**src/rtl/rf_write_sched_if.sv**
```systemverilog
// Write-port scheduler bundle: ALU and load-return request
// channels, ALU flush, RF write port and busy scoreboard.
//   master: request producer / RF consumer (drives requests)
//   slave : scheduler (drives rdy, we/wn/wd, busy)
interface rf_write_sched_if #(
    parameter int WIDTH = 32
);
    logic             alu_v;
    logic             alu_rdy;
    logic [4:0]       alu_rn;
    logic             alu_jal;
    logic [WIDTH-1:0] alu_d;
    logic             mem_v;
    logic             mem_rdy;
    logic [4:0]       mem_rn;
    logic [WIDTH-1:0] mem_d;
    logic             flush;
    logic             we;
    logic [4:0]       wn;
    logic [WIDTH-1:0] wd;
    logic [31:0]      busy;

    modport master (
        output alu_v, alu_rn, alu_jal, alu_d,
        output mem_v, mem_rn, mem_d, flush,
        input  alu_rdy, mem_rdy,
        input  we, wn, wd, busy
    );

    modport slave (
        input  alu_v, alu_rn, alu_jal, alu_d,
        input  mem_v, mem_rn, mem_d, flush,
        output alu_rdy, mem_rdy,
        output we, wn, wd, busy
    );
endinterface

```
**src/rtl/rf_write_sched.sv**
```systemverilog
// Register-file write-port scheduler: two request FIFOs
// (ALU/link, load return), arbitration onto one RF write port
// and a pending-write scoreboard for the hazard unit.
//   clk   : rising-edge clock
//   clrn  : asynchronous active-low reset
//   bus   : rf_write_sched_if.slave
//     alu_v/alu_rdy/alu_rn/alu_jal/alu_d : ALU request channel
//     mem_v/mem_rdy/mem_rn/mem_d         : load request channel
//     flush                              : drop ALU-side work
//     we/wn/wd                           : registered RF write
//     busy                               : pending-write bits
module rf_write_sched #(
    parameter int DEPTH = 2,
    parameter int WIDTH = 32
) (
    input logic             clk,
    input logic             clrn,
    rf_write_sched_if.slave bus
);
    localparam int AW = $clog2(DEPTH);
    localparam int CW = AW + 1;
    localparam logic [CW-1:0] FULL = CW'(DEPTH);

    // ALU FIFO
    logic [4:0]       a_rn [DEPTH];
    logic [WIDTH-1:0] a_d  [DEPTH];
    logic [AW-1:0]    a_rp;
    logic [AW-1:0]    a_wp;
    logic [CW-1:0]    a_cnt;

    // MEM FIFO
    logic [4:0]       m_rn [DEPTH];
    logic [WIDTH-1:0] m_d  [DEPTH];
    logic [AW-1:0]    m_rp;
    logic [AW-1:0]    m_wp;
    logic [CW-1:0]    m_cnt;

    // 0: ALU granted last, 1: MEM granted last
    logic last;

    logic             we_q;
    logic [4:0]       wn_q;
    logic [WIDTH-1:0] wd_q;

    logic             a_push;
    logic             m_push;
    logic             a_head_v;
    logic             m_head_v;
    logic [4:0]       a_head_rn;
    logic [4:0]       m_head_rn;
    logic             gnt_a;
    logic             gnt_m;
    logic             gnt;
    logic [4:0]       g_rn;
    logic [WIDTH-1:0] g_d;
    logic [31:0]      busy_c;
    logic [AW-1:0]    off;

    assign bus.alu_rdy = (a_cnt < FULL);
    assign bus.mem_rdy = (m_cnt < FULL);

    // A flushed cycle never stores the incoming ALU request.
    assign a_push = bus.alu_v & bus.alu_rdy & ~bus.flush;
    assign m_push = bus.mem_v & bus.mem_rdy;

    assign a_head_v  = (a_cnt != '0) & ~bus.flush;
    assign m_head_v  = (m_cnt != '0);
    assign a_head_rn = a_rn[a_rp];
    assign m_head_rn = m_rn[m_rp];

    // Same destination: the load is older, so it goes first.
    // Otherwise MEM wins only if ALU was granted last.
    assign gnt_m = m_head_v
                 & (~a_head_v
                    | (a_head_rn == m_head_rn)
                    | ~last);
    assign gnt_a = a_head_v & ~gnt_m;
    assign gnt   = gnt_a | gnt_m;
    assign g_rn  = gnt_m ? m_head_rn : a_head_rn;
    assign g_d   = gnt_m ? m_d[m_rp] : a_d[a_rp];

    always_ff @(posedge clk or negedge clrn) begin
        if (!clrn) begin
            a_rp  <= '0;
            a_wp  <= '0;
            a_cnt <= '0;
            for (int i = 0; i < DEPTH; i++) begin
                a_rn[i] <= '0;
                a_d[i]  <= '0;
            end
        end else if (bus.flush) begin
            a_rp  <= '0;
            a_wp  <= '0;
            a_cnt <= '0;
        end else begin
            if (a_push) begin
                a_rn[a_wp] <= bus.alu_rn | {5{bus.alu_jal}};
                a_d[a_wp]  <= bus.alu_d;
                a_wp       <= a_wp + 1'b1;
            end
            if (gnt_a) begin
                a_rp <= a_rp + 1'b1;
            end
            a_cnt <= a_cnt
                   + {{(CW-1){1'b0}}, a_push}
                   - {{(CW-1){1'b0}}, gnt_a};
        end
    end

    always_ff @(posedge clk or negedge clrn) begin
        if (!clrn) begin
            m_rp  <= '0;
            m_wp  <= '0;
            m_cnt <= '0;
            for (int i = 0; i < DEPTH; i++) begin
                m_rn[i] <= '0;
                m_d[i]  <= '0;
            end
        end else begin
            if (m_push) begin
                m_rn[m_wp] <= bus.mem_rn;
                m_d[m_wp]  <= bus.mem_d;
                m_wp       <= m_wp + 1'b1;
            end
            if (gnt_m) begin
                m_rp <= m_rp + 1'b1;
            end
            m_cnt <= m_cnt
                   + {{(CW-1){1'b0}}, m_push}
                   - {{(CW-1){1'b0}}, gnt_m};
        end
    end

    always_ff @(posedge clk or negedge clrn) begin
        if (!clrn) begin
            last <= 1'b0;
        end else if (gnt_a) begin
            last <= 1'b0;
        end else if (gnt_m) begin
            last <= 1'b1;
        end
    end

    // r0 grants still dequeue but never pulse we; wn
    // reports 0 and wd keeps its previous value.
    always_ff @(posedge clk or negedge clrn) begin
        if (!clrn) begin
            we_q <= 1'b0;
            wn_q <= '0;
            wd_q <= '0;
        end else begin
            we_q <= gnt & (g_rn != '0);
            if (gnt) begin
                wn_q <= g_rn;
                if (g_rn != '0) begin
                    wd_q <= g_d;
                end
            end
        end
    end

    assign bus.we = we_q;
    assign bus.wn = wn_q;
    assign bus.wd = wd_q;

    // A slot is live when its distance from the read
    // pointer is below the occupancy count.
    always_comb begin
        busy_c = '0;
        off    = '0;
        for (int i = 0; i < DEPTH; i++) begin
            off = AW'(i) - a_rp;
            if ({1'b0, off} < a_cnt) begin
                busy_c[a_rn[i]] = 1'b1;
            end
            off = AW'(i) - m_rp;
            if ({1'b0, off} < m_cnt) begin
                busy_c[m_rn[i]] = 1'b1;
            end
        end
        if (we_q) begin
            busy_c[wn_q] = 1'b1;
        end
        busy_c[0] = 1'b0;
    end

    assign bus.busy = busy_c;

endmodule

```
**src/flat_wrapper.sv**
```systemverilog
// flat-port wrapper written by rule: the top's interface ports become plain ports
module rf_write_sched_flat 
#(
    parameter int DEPTH = 2,
    parameter int WIDTH = 32
)
  (clk, clrn, bus_alu_v, bus_alu_rn, bus_alu_jal, bus_alu_d, bus_mem_v, bus_mem_rn, bus_mem_d, bus_flush, bus_alu_rdy, bus_mem_rdy, bus_we, bus_wn, bus_wd, bus_busy);
  rf_write_sched_if #(.WIDTH(WIDTH)) bus_i ();
  input logic clk;
  input logic clrn;
  input wire logic [$bits(bus_i.alu_v)-1:0] bus_alu_v;
  input wire logic [$bits(bus_i.alu_rn)-1:0] bus_alu_rn;
  input wire logic [$bits(bus_i.alu_jal)-1:0] bus_alu_jal;
  input wire logic [$bits(bus_i.alu_d)-1:0] bus_alu_d;
  input wire logic [$bits(bus_i.mem_v)-1:0] bus_mem_v;
  input wire logic [$bits(bus_i.mem_rn)-1:0] bus_mem_rn;
  input wire logic [$bits(bus_i.mem_d)-1:0] bus_mem_d;
  input wire logic [$bits(bus_i.flush)-1:0] bus_flush;
  output wire logic [$bits(bus_i.alu_rdy)-1:0] bus_alu_rdy;
  output wire logic [$bits(bus_i.mem_rdy)-1:0] bus_mem_rdy;
  output wire logic [$bits(bus_i.we)-1:0] bus_we;
  output wire logic [$bits(bus_i.wn)-1:0] bus_wn;
  output wire logic [$bits(bus_i.wd)-1:0] bus_wd;
  output wire logic [$bits(bus_i.busy)-1:0] bus_busy;
  assign bus_i.alu_v = bus_alu_v;
  assign bus_i.alu_rn = bus_alu_rn;
  assign bus_i.alu_jal = bus_alu_jal;
  assign bus_i.alu_d = bus_alu_d;
  assign bus_i.mem_v = bus_mem_v;
  assign bus_i.mem_rn = bus_mem_rn;
  assign bus_i.mem_d = bus_mem_d;
  assign bus_i.flush = bus_flush;
  assign bus_alu_rdy = bus_i.alu_rdy;
  assign bus_mem_rdy = bus_i.mem_rdy;
  assign bus_we = bus_i.we;
  assign bus_wn = bus_i.wn;
  assign bus_wd = bus_i.wd;
  assign bus_busy = bus_i.busy;
  rf_write_sched #(.DEPTH(DEPTH), .WIDTH(WIDTH)) u_core (.clk(clk), .clrn(clrn), .bus(bus_i));
endmodule
```
**config.mk**
```make
export PLATFORM = asap7
export DESIGN_NAME = rf_write_sched_flat
export DESIGN_NICKNAME = d
export VERILOG_FILES = /design/src/rtl/rf_write_sched_if.sv /design/src/rtl/rf_write_sched.sv /design/src/flat_wrapper.sv
export SDC_FILE = /design/constraint.sdc
export NUM_CORES = 1
export LEC_CHECK = 0
export BUFFER_PORTS_ARGS = -buffer_cell BUFx2_ASAP7_75t_R
export CORE_ASPECT_RATIO = 1.4
export CORE_UTILIZATION = 52
export CORNER = WC
export DETAILED_ROUTE_END_ITERATION = 10
export PLACE_DENSITY_LB_ADDON = 0.12
export SLEW_MARGIN = 20
export SYNTH_ARGS = -nofsm -noshare
export SYNTH_HDL_FRONTEND = slang
export SYNTH_SLANG_ARGS = --single-unit
```
**constraint.sdc**
```tcl
# times in ps, capacitances in fF
create_clock -name clk -period 690 [get_ports clk]
set_input_delay 34.5 -clock clk [delete_from_list [all_inputs] [get_ports clk]]
set_output_delay 34.5 -clock clk [all_outputs]
set_load 5 [all_outputs]
```
**asap7_excerpts/config.mk**
```make
# From asap7/config.mk (excerpt)
# The design's config.mk overrides what is set with ?=.
export DONT_USE_CELLS          = *x1p*_ASAP7* *xp*_ASAP7*
export DONT_USE_CELLS          += SDF* ICG*
export MIN_ROUTING_LAYER       ?= M2
export MIN_CLK_ROUTING_LAYER   ?= M4
export MAX_ROUTING_LAYER       ?= M7
```
**asap7_excerpts/tech.lef**
```lef
# From asap7/lef/asap7_tech_1x_201209.lef (excerpt)
LAYER M2
  TYPE ROUTING ;
  DIRECTION HORIZONTAL ;
  WIDTH 0.018 ;
  PITCH 0.045 0.036 ;
END M2
LAYER M3
  TYPE ROUTING ;
  DIRECTION VERTICAL ;
  PITCH 0.036 ;
  WIDTH 0.018 ;
END M3
LAYER M4
  TYPE ROUTING ;
  DIRECTION HORIZONTAL ;
  PITCH 0.048 ;
  WIDTH 0.024 ;
END M4
LAYER M5
  TYPE ROUTING ;
  DIRECTION VERTICAL ;
  PITCH 0.048 ;
  WIDTH 0.024 ;
END M5
LAYER M6
  TYPE ROUTING ;
  DIRECTION HORIZONTAL ;
  PITCH 0.064 ;
  WIDTH 0.032 ;
END M6
LAYER M7
  TYPE ROUTING ;
  DIRECTION VERTICAL ;
  PITCH 0.064 ;
  WIDTH 0.032 ;
  TYPE ROUTING ;
  DIRECTION VERTICAL ;
END M7
# From asap7/lef/asap7sc7p5t_28_R_1x_220121a.lef (excerpt)
SITE asap7sc7p5t
  CLASS CORE ;
  SIZE 0.054 BY 0.270 ;
END asap7sc7p5t
```
**asap7_excerpts/setRC.tcl**
```tcl
# From asap7/setRC.tcl (excerpt)
# Resistance in kohm and capacitance in fF, per um of wire. Final timing uses extracted values instead.
set_layer_rc -layer M2 -resistance 4.62311E-02 -capacitance 1.84542E-01
set_layer_rc -layer M3 -resistance 3.63251E-02 -capacitance 1.53955E-01
set_layer_rc -layer M4 -resistance 2.03083E-02 -capacitance 1.89434E-01
set_layer_rc -layer M5 -resistance 1.93005E-02 -capacitance 1.71593E-01
set_layer_rc -layer M6 -resistance 1.18619E-02 -capacitance 1.76146E-01
set_layer_rc -layer M7 -resistance 1.25311E-02 -capacitance 1.47030E-01
set_wire_rc -signal -resistance 3.23151E-02 -capacitance 1.73323E-01
set_wire_rc -clock -resistance 5.13971E-02 -capacitance 1.44549E-01
```
**asap7_excerpts/cells.lib**
```liberty
/* Excerpt of the cell library that the flow read, with its values unchanged. Cells: for some kinds
   of gate, the type with the most instances after synthesis of run 1. It also covers part of the
   worst setup path after synthesis of run 1. Some of that path's arcs have their delay table, with
   only the index points near the path's slews and loads. Where several tables fit an arc's edges,
   the slowest sets its delay; tables that set no delay on this path are left out. The other tables
   are samples, cut to their first index points. Units and nominal conditions, the same in each
   file, are given once. Other cells, attributes and tables are omitted. */
/* asap7/lib/NLDM/asap7sc7p5t_AO_RVT_SS_nldm_211120.lib.gz */
library (asap7sc7p5t_AO_RVT_SS_nldm_211120) {
  delay_model : table_lookup;
  capacitive_load_unit (1,ff);
  leakage_power_unit : "1pW";
  time_unit : "1ps";
  voltage_unit : "1V";
  input_threshold_pct_fall : 50;
  input_threshold_pct_rise : 50;
  nom_temperature : 100;
  nom_voltage : 0.63;
  output_threshold_pct_fall : 50;
  output_threshold_pct_rise : 50;
  slew_lower_threshold_pct_fall : 10;
  slew_lower_threshold_pct_rise : 10;
  slew_upper_threshold_pct_fall : 90;
  slew_upper_threshold_pct_rise : 90;
  operating_conditions (PVT_0P63V_100C) {
    process : 1;
    temperature : 100;
    voltage : 0.63;
  }
  lu_table_template (delay_template_7x7_x1) {
    variable_1 : input_net_transition;
    variable_2 : total_output_net_capacitance;
  }
  cell (AO21x1_ASAP7_75t_R) {
    area : 0.08748;
    leakage_power () {
      value : 1595.57;
    }
    pin (Y) {
      direction : output;
      function : "(A1 * A2) + (B)";
      max_capacitance : 46.08;
    }
    pin (A1) {
      direction : input;
      capacitance : 0.514506;
    }
    pin (A2) {
      direction : input;
      capacitance : 0.528252;
    }
    pin (B) {
      direction : input;
      capacitance : 0.529141;
    }
  }
  cell (AO221x1_ASAP7_75t_R) {
    area : 0.1458;
    pin (Y) {
      direction : output;
      function : "(A1 * A2) + (B1 * B2) + (C)";
      max_capacitance : 46.08;
      timing () {
        related_pin : "B1";
        timing_sense : positive_unate;
        timing_type : combinational;
        when : "(A1 * !A2 * B2 * !C)";
        cell_fall (delay_template_7x7_x1) {
          index_1 ("20, 40, 80");
          index_2 ("0.72, 1.44");
          values ( \
            "44.7449, 50.2475", \
            "50.1474, 55.6475", \
            "59.4056, 65.0639" \
          );
        }
      }
    }
    pin (A1) {
      direction : input;
      capacitance : 0.437155;
    }
    pin (A2) {
      direction : input;
      capacitance : 0.404668;
    }
    pin (B1) {
      direction : input;
      capacitance : 0.483656;
    }
    pin (B2) {
      direction : input;
      capacitance : 0.451061;
    }
    pin (C) {
      direction : input;
      capacitance : 0.447895;
    }
  }
}
/* asap7/lib/NLDM/asap7sc7p5t_INVBUF_RVT_SS_nldm_220122.lib.gz */
library (asap7sc7p5t_INVBUF_RVT_SS_nldm_211120) {
  lu_table_template (delay_template_7x7_x1) {
    variable_1 : input_net_transition;
    variable_2 : total_output_net_capacitance;
  }
  cell (BUFx2_ASAP7_75t_R) {
    area : 0.0729;
    leakage_power () {
      value : 1885.9;
    }
    pin (Y) {
      direction : output;
      function : "A";
      max_capacitance : 92.16;
    }
    pin (A) {
      direction : input;
      capacitance : 0.5065;
    }
  }
  cell (BUFx3_ASAP7_75t_R) {
    area : 0.08748;
    pin (Y) {
      direction : output;
      function : "A";
      max_capacitance : 92.16;
      timing () {
        related_pin : "A";
        timing_sense : positive_unate;
        timing_type : combinational;
        cell_fall (delay_template_7x7_x1) {
          index_1 ("20, 40, 80");
          index_2 ("2.88, 5.76");
          values ( \
            "33.4763, 39.1304", \
            "40.4033, 46.0787", \
            "51.3206, 57.2445" \
          );
        }
      }
    }
    pin (A) {
      direction : input;
      capacitance : 0.587707;
    }
  }
  cell (INVx1_ASAP7_75t_R) {
    area : 0.04374;
    leakage_power () {
      value : 707.158;
    }
    pin (Y) {
      direction : output;
      function : "!A";
      max_capacitance : 46.08;
      timing () {
        related_pin : "A";
        timing_sense : negative_unate;
        timing_type : combinational;
        cell_rise (delay_template_7x7_x1) {
          index_1 ("40, 80");
          index_2 ("0.72, 1.44, 2.88");
          values ( \
            "20.1677, 26.8262, 36.9058", \
            "26.7299, 36.0015, 49.924" \
          );
        }
      }
    }
    pin (A) {
      direction : input;
      capacitance : 0.578766;
    }
  }
}
/* asap7/lib/NLDM/asap7sc7p5t_OA_RVT_SS_nldm_211120.lib.gz */
library (asap7sc7p5t_OA_RVT_SS_nldm_211120) {
  lu_table_template (delay_template_7x7_x1) {
    variable_1 : input_net_transition;
    variable_2 : total_output_net_capacitance;
  }
  cell (OA21x2_ASAP7_75t_R) {
    area : 0.10206;
    pin (Y) {
      direction : output;
      function : "(A1 * B) + (A2 * B)";
      max_capacitance : 92.16;
      timing () {
        related_pin : "A1";
        timing_sense : positive_unate;
        timing_type : combinational;
        cell_rise (delay_template_7x7_x1) {
          index_1 ("5, 10, 20, 40");
          index_2 ("1.44, 2.88");
          values ( \
            "30.1973, 35.9995", \
            "31.7284, 37.5386", \
            "35.1807, 40.9632", \
            "41.7221, 47.4843" \
          );
        }
      }
    }
    pin (A1) {
      direction : input;
      capacitance : 0.513005;
    }
    pin (A2) {
      direction : input;
      capacitance : 0.542924;
    }
    pin (B) {
      direction : input;
      capacitance : 0.531608;
    }
  }
}
/* asap7/lib/NLDM/asap7sc7p5t_SEQ_RVT_SS_nldm_220123.lib */
library (asap7sc7p5t_SEQ_RVT_SS_nldm_220123) {
  lu_table_template (delay_template_7x7) {
    variable_1 : input_net_transition;
    variable_2 : total_output_net_capacitance;
  }
  power_lut_template (passive_power_template_7x1) {
    variable_1 : input_transition_time;
  }
  cell (DFFASRHQNx1_ASAP7_75t_R) {
    area : 0.37908;
    leakage_power () {
      value : 4004.39;
    }
    pin (QN) {
      direction : output;
      function : "IQN";
      max_capacitance : 46.08;
      timing () {
        related_pin : "CLK";
        timing_sense : non_unate;
        timing_type : rising_edge;
        cell_fall (delay_template_7x7) {
          index_1 ("5, 10");
          index_2 ("1.44, 2.88, 5.76, 11.52");
          values ( \
            "89.6984, 103.894, 124.444, 157.11", \
            "91.5516, 105.75, 126.286, 158.988" \
          );
        }
      }
    }
    pin (CLK) {
      direction : input;
      capacitance : 0.433982;
      internal_power () {
        when : "(!D * !RESETN * !SETN * !QN)";
        rise_power (passive_power_template_7x1) {
          index_1 ("5, 10");
          values ( \
            "0.212268, 0.210696" \
          );
        }
      }
    }
    pin (D) {
      direction : input;
      capacitance : 0.527811;
    }
    pin (RESETN) {
      direction : input;
      capacitance : 0.704025;
    }
    pin (SETN) {
      direction : input;
      capacitance : 1.02641;
    }
    ff (IQN,IQNN) {
      clear : "!SETN";
      clocked_on : "CLK";
      next_state : "!D";
      preset : "!RESETN";
    }
  }
}
/* asap7/lib/NLDM/asap7sc7p5t_SIMPLE_RVT_SS_nldm_211120.lib.gz */
library (asap7sc7p5t_SIMPLE_RVT_SS_nldm_211120) {
  lu_table_template (delay_template_7x7_x1) {
    variable_1 : input_net_transition;
    variable_2 : total_output_net_capacitance;
  }
  cell (NOR2x1_ASAP7_75t_R) {
    area : 0.08748;
    leakage_power () {
      value : 1352.53;
    }
    pin (Y) {
      direction : output;
      function : "(!A * !B)";
      max_capacitance : 46.08;
    }
    pin (A) {
      direction : input;
      capacitance : 0.940205;
    }
    pin (B) {
      direction : input;
      capacitance : 0.955654;
    }
  }
  cell (OR5x1_ASAP7_75t_R) {
    area : 0.11664;
    pin (Y) {
      direction : output;
      function : "(A) + (B) + (C) + (D) + (E)";
      max_capacitance : 46.08;
      timing () {
        related_pin : "D";
        timing_sense : positive_unate;
        timing_type : combinational;
        cell_fall (delay_template_7x7_x1) {
          index_1 ("10, 20");
          index_2 ("0.72, 1.44, 2.88");
          values ( \
            "70.6704, 77.7571, 88.9359", \
            "72.6214, 79.7066, 90.896" \
          );
        }
      }
    }
    pin (A) {
      direction : input;
      capacitance : 0.483058;
    }
    pin (B) {
      direction : input;
      capacitance : 0.434739;
    }
    pin (C) {
      direction : input;
      capacitance : 0.433194;
    }
    pin (D) {
      direction : input;
      capacitance : 0.434474;
    }
    pin (E) {
      direction : input;
      capacitance : 0.47167;
    }
  }
  cell (XOR2x2_ASAP7_75t_R) {
    area : 0.16038;
    pin (Y) {
      direction : output;
      function : "(A * !B) + (!A * B)";
      max_capacitance : 92.16;
      timing () {
        related_pin : "A";
        timing_sense : negative_unate;
        timing_type : combinational;
        when : "B";
        cell_fall (delay_template_7x7_x1) {
          index_1 ("20, 40");
          index_2 ("1.44, 2.88");
          values ( \
            "43.435, 47.949", \
            "48.8812, 53.4077" \
          );
        }
      }
    }
    pin (A) {
      direction : input;
      capacitance : 0.847255;
    }
    pin (B) {
      direction : input;
      capacitance : 0.901156;
    }
  }
}
```
# Word level (Yosys, flattened, before mapping)
# Index checks and enable logic that the tools add are counted.
# word_totals
ff_bits	195
latch_bits	0
ramBits	0
mem_bits_ro	0
inputBits	80
n_memories	0
# classes
addsub	12
n_mul	0
n_div	0
n_lt_le_gt_ge	22
eq_ne	1
shifts	0
mux	48
bitwise	23
reduce_logical	15
# ops
op	count
32-bit two-way mux	14
64-bit bitwise mux	2
32-bit bitwise OR	4
32-bit demux with 1-bit select	2
5-bit two-way mux	9
5-bit by 6-bit less-than comparator with 1-bit output, second input constant	5
1-bit demux with 5-bit select	5
5-bit by 1-bit greater-or-equal comparator with 1-bit output, second input constant	5
10-bit bitwise mux	2
1-bit two-way mux	11
5-bit demux with 1-bit select	2
2-bit nonzero test	5
2-bit greater-or-equal comparator, second input constant	4
1-bit by 2-bit less-than comparator with 1-bit output	4
1-bit NOT with 2-bit output	4
1-bit bitwise AND	7
1-bit logical AND	7
5-bit == test	1
5-bit bitwise OR	1
5-bit nonzero test	1
1-bit adder, second input constant	4
2-bit by 1-bit adder with 2-bit output	2
2-bit by 1-bit less-than comparator with 1-bit output, second input constant	2
2-bit less-than comparator, second input constant	2
other kinds (6)	16

# Depth between registers and ports, before layout
# Gate-level depths: netlist of run 1.
# logic_depth
word_depth	13
mapped_depth	11
depth_no_buf	7

# Worst setup path after synthesis of run 1
# Ideal clock, no wire load.
# synth_timing
path_kind	register to register
start	register u_core.a_rp
end	register u_core.wd_q[22] (netlist: u_core.bus.wd[22])
setup_ps	34.0
arrival_time_ps	555.2
required_ps	656.0
setup_slack_ps	100.8
stages_incl_launch_ff	12
path_buffers	4
path_cell_list	DFFASRHQNx1 -> INVx1 -> BUFx6f -> AO21x1 -> XOR2x2 -> OR5x1 -> BUFx3 -> AO221x1 -> BUFx6f -> NAND3x2 -> BUFx6f -> OA21x2
# synth_via
elab_chain_len	12
elab_cells_between_ends	18
classes_between	eq/ne (1); mux (8); bitwise (7); reduce/logical (2)
# synth_lines
item	line_no	text
start, declared	rf_write_sched.sv:27	logic [AW-1:0] a_rp;
start signal, assigned	rf_write_sched.sv:102	a_rp <= a_rp + 1'b1;
1-bit NOT with 2-bit output (not written as such) *	rf_write_sched.sv:68, rf_write_sched.sv:80	
5-bit two-way mux (not written as such) (3 in series)	rf_write_sched.sv:68	assign a_head_rn = a_rn[a_rp];
5-bit == test	rf_write_sched.sv:75	| (a_head_rn == m_head_rn)
1-bit bitwise OR	rf_write_sched.sv:75	
1-bit bitwise OR	rf_write_sched.sv:76	| ~last);
1-bit bitwise AND	rf_write_sched.sv:74	& (~a_head_v
1-bit NOT	rf_write_sched.sv:77	assign gnt_a = a_head_v & ~gnt_m;
1-bit bitwise AND	rf_write_sched.sv:77	
1-bit bitwise OR	rf_write_sched.sv:78	assign gnt = gnt_a | gnt_m;
2-bit AND reduction (no source line)	-	
end signal, assigned	rf_write_sched.sv:156	wd_q <= g_d;
end, declared	rf_write_sched.sv:43	logic [WIDTH-1:0] wd_q;
# Mark *: on every way between the ends. The rest lies on a longest branch, timed or not. The select of a mux whose other input is x is not followed.
# A chain may end at the register's enable or synchronous reset.

# Worst setup path in the final report of run 1
# layout_timing
start	register u_core.a_rp
end	output bus_busy[6]
# layout_via
elab_chain_len	11
elab_cells_between_ends	13
classes_between	add/sub (2); order compare (2); mux (5); bitwise (4)
# layout_lines
item	line_no	text
1-bit subtractor	rf_write_sched.sv:172	off = AW'(i) - a_rp;
1-bit by 2-bit less-than comparator with 1-bit output	rf_write_sched.sv:173	if ({1'b0, off} < a_cnt) begin
32-bit two-way mux	rf_write_sched.sv:173	
32-bit bitwise OR (no source line)	-	
32-bit two-way mux	rf_write_sched.sv:177	if ({1'b0, off} < m_cnt) begin
32-bit bitwise OR (no source line)	-	
32-bit two-way mux *	rf_write_sched.sv:173	
32-bit bitwise OR (no source line)	-	
32-bit two-way mux *	rf_write_sched.sv:177	
32-bit bitwise OR (no source line)	-	
32-bit two-way mux *	rf_write_sched.sv:181	if (we_q) begin
end, declared	flat_wrapper.sv:24	output wire logic [$bits(bus_i.busy)-1:0] bus_busy;
# Mark *: on every way between the ends. The rest lies on a longest branch, timed or not.

# The excerpt's cells in the synthesized netlist of run 1
# synth_cells_by_type
cell_type	count	total_area_um2
AO21x1	232	20.295
DFFASRHQNx1	195	73.921
NOR2x1	140	12.247
INVx1	99	4.330
BUFx2	74	5.395
OA21x2	53	5.409
AO221x1	33	4.811
BUFx3	8	0.700
XOR2x2	6	0.962
OR5x1	3	0.350
other types (23)	349	40.722
total	1192	169.143

# Slew, load and delay along the worst setup path after synthesis of run 1
# Ideal clock, no wire load.
# synth_launch
path_kind	register to register
launch_clk_at_ps	0.0
# synth_arcs
cell_type	pins	edges	input_transition_ps	fanout	output_load_fF	arc_delay_ps	t_out_ps
DFFASRHQNx1	CLK->QN	rise->fall	0.0	5	3.01	102.9	102.9
INVx1	A->Y	fall->rise	61.3	2	1.63	33.3	136.3
BUFx6f	A->Y	rise->rise	40.0	10	6.54	37.3	173.6
AO21x1	A1->Y	rise->rise	22.4	3	2.26	39.4	213.1
XOR2x2	A->Y	rise->fall	39.2	1	0.43	45.5	258.5
OR5x1	D->Y	fall->fall	13.9	1	0.59	70.1	328.7
BUFx3	A->Y	fall->fall	24.7	9	4.26	37.8	366.5
AO221x1	B1->Y	fall->fall	21.8	1	1.12	48.3	414.7
BUFx6f	A->Y	fall->fall	23.3	6	5.74	33.3	448.0
NAND3x2	C->Y	fall->rise	17.1	6	4.88	36.6	484.7
BUFx6f	A->Y	rise->rise	54.6	10	5.15	39.1	523.8
OA21x2	A1->Y	rise->rise	19.9	1	0.53	31.5	555.2
# synth_capture
arrival_time_ps	555.2
required_ps	656.0
setup_slack_ps	100.8

==> results of run 1 <==
[critical path: stages, from the launching register on]
cell         delay, ps
DFFASRHQNx1        100
INVx2               31
BUFx3               68
AO21x1              53
AND3x1              85
AO32x1              64
AO21x1              29
AO221x1             28
BUFx2               43
[per-layer routing]
metal	track usage, %	wire length, um	vias to the layer above
M7	0	0	-
M6	0	0	0
M5	4.413	190	0
M4	2.529	330	123
M3	31.03	2460	801
M2	25.18	1327	7513
M1	-	-	5145
[cell families after synthesis]
group / share of synthesized area [%]
AOI/OAI and AO/OA: 31.11
and+or+nand+nor: 17.14
DFF: 43.70
buffers and inverters: 6.767
xor gates and xnor gates: 1.233
other: 0.05172
[report_power, final]
part           internal (uW)  leakage (uW)  switching (uW)
logic                    508          1.56             532
registers                443         0.466            88.8
clock network            109         0.104            96.5
[worst max-delay path by stage]
stage / slack (ps) / from / end
after floorplan: 101 / u_core.a_rp / u_core.bus.wd[22]
after global placement: 75 / u_core.m_rp / u_core.bus.wd[25]
after detailed placement: 71 / u_core.m_rp / u_core.bus.wd[25]
after CTS: 31 / u_core.a_rp / bus_busy[6]
after global routing: 10 / u_core.a_rp / bus_busy[6]
final: 24 / u_core.a_rp / bus_busy[6]
[stage by stage]
| stage | power (uW) | cells | cell area, sq um |
|---|---|---|---|
| 2_1_floorplan | 1346 | 1386 | 177.6 |
| 3_3_place_gp | 1490 | 1634 | 188.8 |
| 3_5_place_dp | 1497 | 1634 | 188.8 |
| 4_1_cts | 1769 | 1944 | 214.5 |
| 5_1_grt | 1838 | 1946 | 215.0 |
| 6_report | 1779 | 1946 | 215.0 |
[cell type report]
cell class                      instances  area [sq um]
Fill cell                            1701         104.6
Multi-Input combinational cell        807         83.72
Sequential cell                       195         73.92
Timing Repair Buffer                  462         34.66
Tie cell                              196         8.573
Tap cell                              156         4.549
Clock buffer                           23         4.432
Inverter                               99         4.374
Clock inverter                          8        0.7873
[flip-flops by register name, indices dropped and copies added, names as in the netlist]
| name | cells |
|---|---|
| u_core.last | 1 |
| u_core.a_cnt | 2 |
| u_core.m_cnt | 2 |
| u_core.bus.wd | 32 |
| u_core.bus.we | 1 |
| u_core.m_rp | 1 |
| u_core.bus.wn | 5 |
| u_core.a_rp | 1 |
| u_core.m_wp | 1 |
| u_core.m_rn | 10 |
| u_core.m_d | 64 |
| u_core.a_rn | 10 |
| u_core.a_d | 64 |
| u_core.a_wp | 1 |
[placed cells by master (no fill, tap or decap), types with 4 or more instances in the layout]
| master | n |
|---|---|
| AO31x2 | 32 |
| AO221x1 | 32 |
| BUFx2 | 448 |
| AO32x1 | 14 |
| AO22x1 | 15 |
| OA21x2 | 53 |
| BUFx3 | 6 |
| OR2x2 | 14 |
| OR3x1 | 15 |
| DFFASRHQNx1 | 195 |
| AOI21x1 | 32 |
| XOR2x2 | 6 |
| TIEHIx1 | 195 |
| NOR2x1 | 140 |
| OA211x2 | 40 |
| OR4x1 | 4 |
| NAND2x1 | 7 |
| XNOR2x2 | 7 |
| AND3x1 | 56 |
| BUFx10 | 20 |
| INVx1 | 97 |
| AND4x1 | 12 |
| OAI21x1 | 16 |
| AO21x1 | 231 |
| AND2x2 | 70 |
[repair_timing]
action,CTS,global route
setup endpoints to repair,18,0
endpoints found under the hold margin,226,0
hold buffers,278,0
setup buffers,1,0
==> flow_summary.ini, run 1 <==
[placed_design]
port_buffers = 150
place.gp.congestion = 0.6280
dpl.hpwl_um = 3006
place_ws_ps = 70.93

[die]
io_pins = 152
die_area_sq_um = 402.4
fp-row-count = 78
start_util_pct = 52.93
core_sq_um = 319.6
chipWidth_um = 17.24
die_y_um = 23.34

[timing]
tightest_slew_ps = 265.4
fin_setup_tns_ps = 0
slew_viol_final = 0
setup_violations = 0
skew_ps = 9.364
rsz0062_at_grt = false
fin_ws_ps = 24.35
timing.fmax_ghz = 1.502
relSlewSlack_pct = 17.06
period_share_pct = 96.47
holdWs_ps = 9.152
hold_viol = 0
min_period_ps = 665.7

[final_layout]
antenna_cells = 0
area_delta_synth_final_pct = 27.12
nets = 1858
drive_above_1_share_pct = 40.50
post-route-util_pct = 67.28

[pwr]
leakage_uw = 2.126
p_per_area_mw_per_mm2 = 8276
peakVddDrop_v = 0.003385

[routing]
drtIter0Drc = 365
routed_via_density = 6.979
avgRoutedWirePerCell_um = 2.214
drc = 0
drtAntennaViolNets = 0
drt_first_pass_iters = 4
totalWireLength_um = 4309
vias = 13580

[logic_synthesis]
yosys-top-cells-area = DFFASRHQNx1 (44%), AO21x1 (12%), NOR2x1 (7.2%), AO31x2 (4.4%), AND2x2 (3.6%)
synth_ff_type = DFFASRHQNx1
yosysUniqueCellTypes = 33
async_flop_share_pct = 100.0
synth-seq-cells = 195
yosysMostFrequentCell = AO21x1
synth.cell_area_sq_um = 169.1
yosys.area.top_type_share_pct = 43.70
synthCells = 1192
synth_area_per_cell_sq_um = 0.1419
synth_common_cells = AO21x1 (232), DFFASRHQNx1 (195), NOR2x1 (140)
synth_warnings = 1
synth_seq_area_share_pct = 43.70
yosysTopAreaCell = DFFASRHQNx1

[clock_network]
cts_inserted_buffers = 17
cts_max_level = 4
clk_path_buf_depth = 2
cts.sinks = 195
cts-root-buf = BUFx4
clk_pin_slew_ps = 26
clock_latency_ps = 129
tritoncts = done

[global_routing]
grt_max_degree = 75
overflow = 0
grt_use_total_pct = 13.08
grt_pass1_vias = 12920
grt_pass1_wl_um = 6674

[hold_path]
hold_start = bus_mem_v
min_to = u_core.m_cnt[0]
hold_class = in -> reg
holdPathStages = 4

[job]
cap_violations = 0

[critical_path]
cp-end-kind = output port
critPathArrivalTime_ps = 631
reg2regPathDepth = 8
critical_path_class = reg -> out
worstReg2RegStart = u_core.a_rp
rrSetupSlack_ps = 50
cp_max_fo = 15
rr_endpoint = u_core.bus.wd[22]
worstPathRequired_ps = 656
start_kind = flip-flop

[run_status]
status = finished clean
Power figures use the tool's default switching activity.
==> inputs of run 2 (changes only) <==
--- a/config.mk
+++ b/config.mk
@@ -6,8 +6,10 @@
 export NUM_CORES = 1
 export LEC_CHECK = 0
 export BUFFER_PORTS_ARGS = -buffer_cell BUFx2_ASAP7_75t_R
+export CELL_PAD_IN_SITES_DETAIL_PLACEMENT = 1
+export CELL_PAD_IN_SITES_GLOBAL_PLACEMENT = 1
 export CORE_ASPECT_RATIO = 1.4
-export CORE_UTILIZATION = 52
+export CORE_UTILIZATION = 48
 export CORNER = WC
 export DETAILED_ROUTE_END_ITERATION = 10
 export PLACE_DENSITY_LB_ADDON = 0.12
==> flow_summary.ini, run 2 (synthesized netlist as in run 1, its figures left out) <==
[global_routing]
grt_max_degree = 88
grt_use_total_pct = 13.30
grt_pass1_vias = 13060
grt_pass1_wl_um = 7229
overflow = 0

[placed_design]
port_buffers = 150
place_ws_ps = 74.32
dpl.hpwl_um = 3284
place.gp.congestion = 0.6063

[critical_path]
critPathArrivalTime_ps = 642
critical_path_depth = 8
cp-end-kind = output port
reg2regPathDepth = 8
critPathMostFrequentCell = AO21x1
path_buf_inv = 3
critical_path.max_stage_delay_ps = 112
worstPathRequired_ps = 656
critical_path_class = reg -> out
crit_chain = INVx2 > BUFx4f > AO21x1 > AND3x1 > AO32x1 > AO21x1 > AO221x1 > BUFx2
cpMaxStageDelayCell = DFFASRHQNx1
path_delay_family = compound AO/OA/AOI/OAI gates
start_kind = flip-flop
cp_max_fo = 15

[routing]
vias = 13550
wl_m3_um = 2775
drtIter0Drc = 417
totalWireLength_um = 4805
drtAntennaViolNets = 0
routed_via_density = 7.285
drt_first_pass_iters = 4
drc = 0
avgRoutedWirePerCell_um = 2.583
wl_m2_um = 1509
dr_wl_m4_um = 339

[timing]
period_share_pct = 98.01
timing.fmax_ghz = 1.479
slew_viol_final = 0
rsz0062_at_grt = true
skew_ps = 10.40
fin_setup_tns_ps = 0
relSlewSlack_pct = 23.88
tightest_slew_ps = 243.6
holdWs_ps = -7.724
setup_violations = 0
hold_viol = 8
min_period_ps = 676.3
fin_ws_ps = 13.75

[final_layout]
nets = 1765
drive_above_1_share_pct = 37.28
final_cell_mix = BUFx2 (355), AO21x1 (231), DFFASRHQNx1 (195), TIEHIx1 (195), NOR2x1 (140)
area_delta_synth_final_pct = 24.71
antenna_cells = 0
nFillCells = 2620
final_common_cell = BUFx2

[pwr]
leakage_uw = 2.068
p_per_area_mw_per_mm2 = 8616
peakVddDrop_v = 0.003401

[run_status]
status = finished, violations left
violations = negative hold slack

[die]
fp-row-count = 81
core_sq_um = 346.0
start_util_pct = 48.88
die_area_sq_um = 432.5
chipWidth_um = 17.87
io_pins = 152
die_y_um = 24.21

[clock_network]
clock_latency_ps = 116
clk_pin_slew_ps = 22
tritoncts = done
clk_path_buf_depth = 2
cts.sinks = 195
cts_max_level = 4
cts_inserted_buffers = 17
cts-root-buf = BUFx8

[job]
cap_violations = 0

[hold_path]
hold_class = in -> async
## run 2: cell types whose count changed in the layout (fill, tap and decap cells not counted), sizes merged
cell | before | now
BUF | 485 | 389
CKINVDC | 0 | 4
## run 2: what timing repair did
item / 4_1_cts / 5_1_grt
setup endpoints to repair: 19 / 15
hold endpoints to repair: 240 / 2
hold buffers: 185 / 2
setup buffers: 0 / 1
## run 2: stage by stage
step	cells	total power (uW)	utilization, %	hold slack (ps)	cell area (sq um)
4_1_cts	1857	1808	60.88	0.02372	210.7
5_1_grt	1860	1874	60.96	0.0009298	210.9
3_5_place_dp	1640	1511	54.64	71.34	189.1
2_1_floorplan	1386	1346	-	6.252	177.6
6_report	1860	1818	60.96	-7.724	210.9
3_3_place_gp	1640	1498	54.64	72.25	189.1
## run 2: tightest hold or removal path, delay by kind of cell
family	cells	cell delay (ps)
buffers and inverters	3	120
## run 2: routing by layer
layer / part of all wire [%] / GRT usage (%)
M2: 31 / 24.65
M3: 58 / 32.47
M4: 7.1 / 2.944
M5: 3.8 / 3.908
M6: 0 / 0
M7: 0 / 0
## run 2: worst paths after layout
kind,from,to,slack [ps]
max,u_core.a_rp,bus_busy[6],14
min,clrn,u_core.a_d[26],-8
max reg2reg,u_core.a_rp,u_core.bus.wd[17],37
min reg2reg,u_core.a_d[49],u_core.a_d[49],102
max in group asynchronous,clrn,u_core.last,597
min in group clk,bus_alu_d[2],u_core.a_d[2],3
## run 2: report_power, final
group | switching [uW] | internal, uW | total, uW
sequential | 92.7 | 444 | 537
clock | 115 | 149 | 265
combinational | 536 | 479 | 1020
total | 744 | 1070 | 1820
## run 2: cell type report
type	instances	area [sq um]	area share, %
clock buffer	20	5.759	2.730
clock inverter	12	2.202	1.044
inverter	99	4.374	2.074
multi-input combinational	807	83.72	39.69
sequential	195	73.92	35.04
tap	162	4.724	2.239
tie	196	8.573	4.064
timing repair buffer	369	27.67	13.12
==> inputs of run 3 (changes only) <==
--- a/config.mk
+++ b/config.mk
@@ -9,8 +9,9 @@
 export CELL_PAD_IN_SITES_DETAIL_PLACEMENT = 1
 export CELL_PAD_IN_SITES_GLOBAL_PLACEMENT = 1
 export CORE_ASPECT_RATIO = 1.4
-export CORE_UTILIZATION = 48
+export CORE_UTILIZATION = 49
 export CORNER = WC
+export CTS_BUF_LIST = BUFx8_ASAP7_75t_R
 export DETAILED_ROUTE_END_ITERATION = 10
 export PLACE_DENSITY_LB_ADDON = 0.12
 export SLEW_MARGIN = 20
==> flow_summary.ini, run 3 (synthesized netlist as in run 1, its figures left out) <==
[global_routing]
grt_max_degree = 88
grt_pass1_wl_um = 7036
overflow = 0
grt_pass1_vias = 12760
grt_use_total_pct = 12.97

[clock_network]
tritoncts = done
cts_inserted_buffers = 17
clock_latency_ps = 96
clk_pin_slew_ps = 30
cts-root-buf = BUFx8
clk_path_buf_depth = 2
cts.sinks = 195
cts_max_level = 4

[die]
die_y_um = 23.98
chipWidth_um = 17.70
start_util_pct = 49.39
core_sq_um = 342.5
die_area_sq_um = 424.5
io_pins = 152
fp-row-count = 81

[routing]
avgRoutedWirePerCell_um = 2.520
vias = 13300
drt_first_pass_iters = 4
drc = 0
routed_via_density = 7.279
drtAntennaViolNets = 0
totalWireLength_um = 4604
drtIter0Drc = 298

[run_status]
status = finished clean

[pwr]
power.switching_uw = 709.8
power.internal_uw = 990.6
seqPwrFrac_pct = 31.4
p_per_area_mw_per_mm2 = 8276
combPwrFrac_pct = 58.4
peakVddDrop_v = 0.003224
p_clk_share_pct = 10.2
design_power_total_uw = 1702
sw_frac_of_total_pct = 41.69
leakage_uw = 1.993

[critical_path]
worstPathRequired_ps = 656
critPathArrivalTime_ps = 622
reg2regPathDepth = 7
cp_max_fo = 52
cp-end-kind = output port
critical_path_class = reg -> out
start_kind = flip-flop

[timing]
min_period_ps = 656.0
fin_setup_tns_ps = 0
skew_ps = 7.747
timing.fmax_ghz = 1.524
slew_viol_final = 0
tightest_slew_ps = 240.5
period_share_pct = 95.07
rsz0062_at_grt = false
setup_violations = 0
hold_viol = 0
relSlewSlack_pct = 24.85

[placed_design]
port_buffers = 150
place.gp.congestion = 0.6246
dpl.hpwl_um = 3236

[final_layout]
final_cell_mix = BUFx2 (319), AO21x1 (231), DFFASRHQNx1 (195), TIEHIx1 (195), NOR2x1 (140)
drive_above_1_share_pct = 36.04
area_delta_synth_final_pct = 21.62
nets = 1734
final_common_cell = BUFx2
antenna_cells = 0

[hold_path]
holdPathStages = 3
hold_class = in -> reg

[job]
cap_violations = 0
[run 3: changes by cell type in the layout (fill, tap and decap cells not counted)]
cell	delta
INVx2	+1
INVx3	+2
CKINVDCx6p67	-1
INVx8	-1
INVx4	+3
INVx6	-1
BUFx5	+1
BUFx16f	-14
CKINVDCx5p33	-3
BUFx2	-36
BUFx8	+17
INVx5	-1
[run 3: worst paths after layout]
kind                                 from                end  slack (ps)
max in group asynchronous            clrn  u_core.bus.wd[20]         563
min in group asynchronous            clrn     u_core.m_d[60]          27
max reg2reg                   u_core.m_rp  u_core.bus.wd[20]          51
min reg2reg                u_core.a_d[51]     u_core.a_d[51]         103
max                           u_core.a_rp       bus_busy[25]          34
min                         bus_alu_rn[4]     u_core.a_rn[9]           6
[run 3: critical path, stage by stage (launching register included)]
cell	delay, ps
DFFASRHQNx1	95
BUFx6f	39
BUFx4f	66
AO21x1	72
AND3x1	63
AO32x1	62
AO21x1	34
AO221x1	46
BUFx2	43
[run 3: stage by stage]
stage | worst slack (ps) | utilization, % | instance area [sq um] | hold WS, ps | cells
4_1_cts | 7.667 | 59.60 | 204.1 | 0.3654 | 1816
2_1_floorplan | 100.8 | - | 177.6 | 6.252 | 1386
3_5_place_dp | 62.47 | 55.26 | 189.2 | 67.80 | 1643
5_1_grt | 16.38 | 60.06 | 205.7 | 0.1580 | 1827
3_3_place_gp | 65.75 | 55.26 | 189.2 | 64.84 | 1643
6_report | 34.00 | 60.06 | 205.7 | 5.677 | 1827
[run 3: power by group through the flow]
stage	Clock, uW	Combinational, uW	Sequential (uW)
floorplan	0	820	526
global placement	0	959	537
detailed placement	0	970	540
CTS	175	985	535
global route	183	1040	541
finish	174	994	534
[run 3: final cells by class]
type / instances / area [sq um]
Clock inverter: 11 / 0.9914
Fill cell: 2607 / 136.8
Tie cell: 196 / 8.573
Timing Repair Buffer: 338 / 26.08
Clock buffer: 19 / 3.324
Multi-Input combinational cell: 807 / 83.72
Sequential cell: 195 / 73.92
Inverter: 99 / 4.374
Tap cell: 162 / 4.724
[run 3: routing by layer]
metal	track usage, %	routed length, um	up-vias	share of wire, %
M7	0.2478	9	-	0.20
M6	0	0	6	0
M5	4.242	192	6	4.2
M4	2.505	310	123	6.7
M3	30.41	2631	687	57
M2	25.35	1460	7581	32
M1	-	-	4896	-
[run 3: repair_timing]
item                                    4_1_cts  5_1_grt
hold endpoints to repair                    211        7
hold buffers                                143        6
setup buffers                                 0        1
endpoints found under the setup margin        7        7
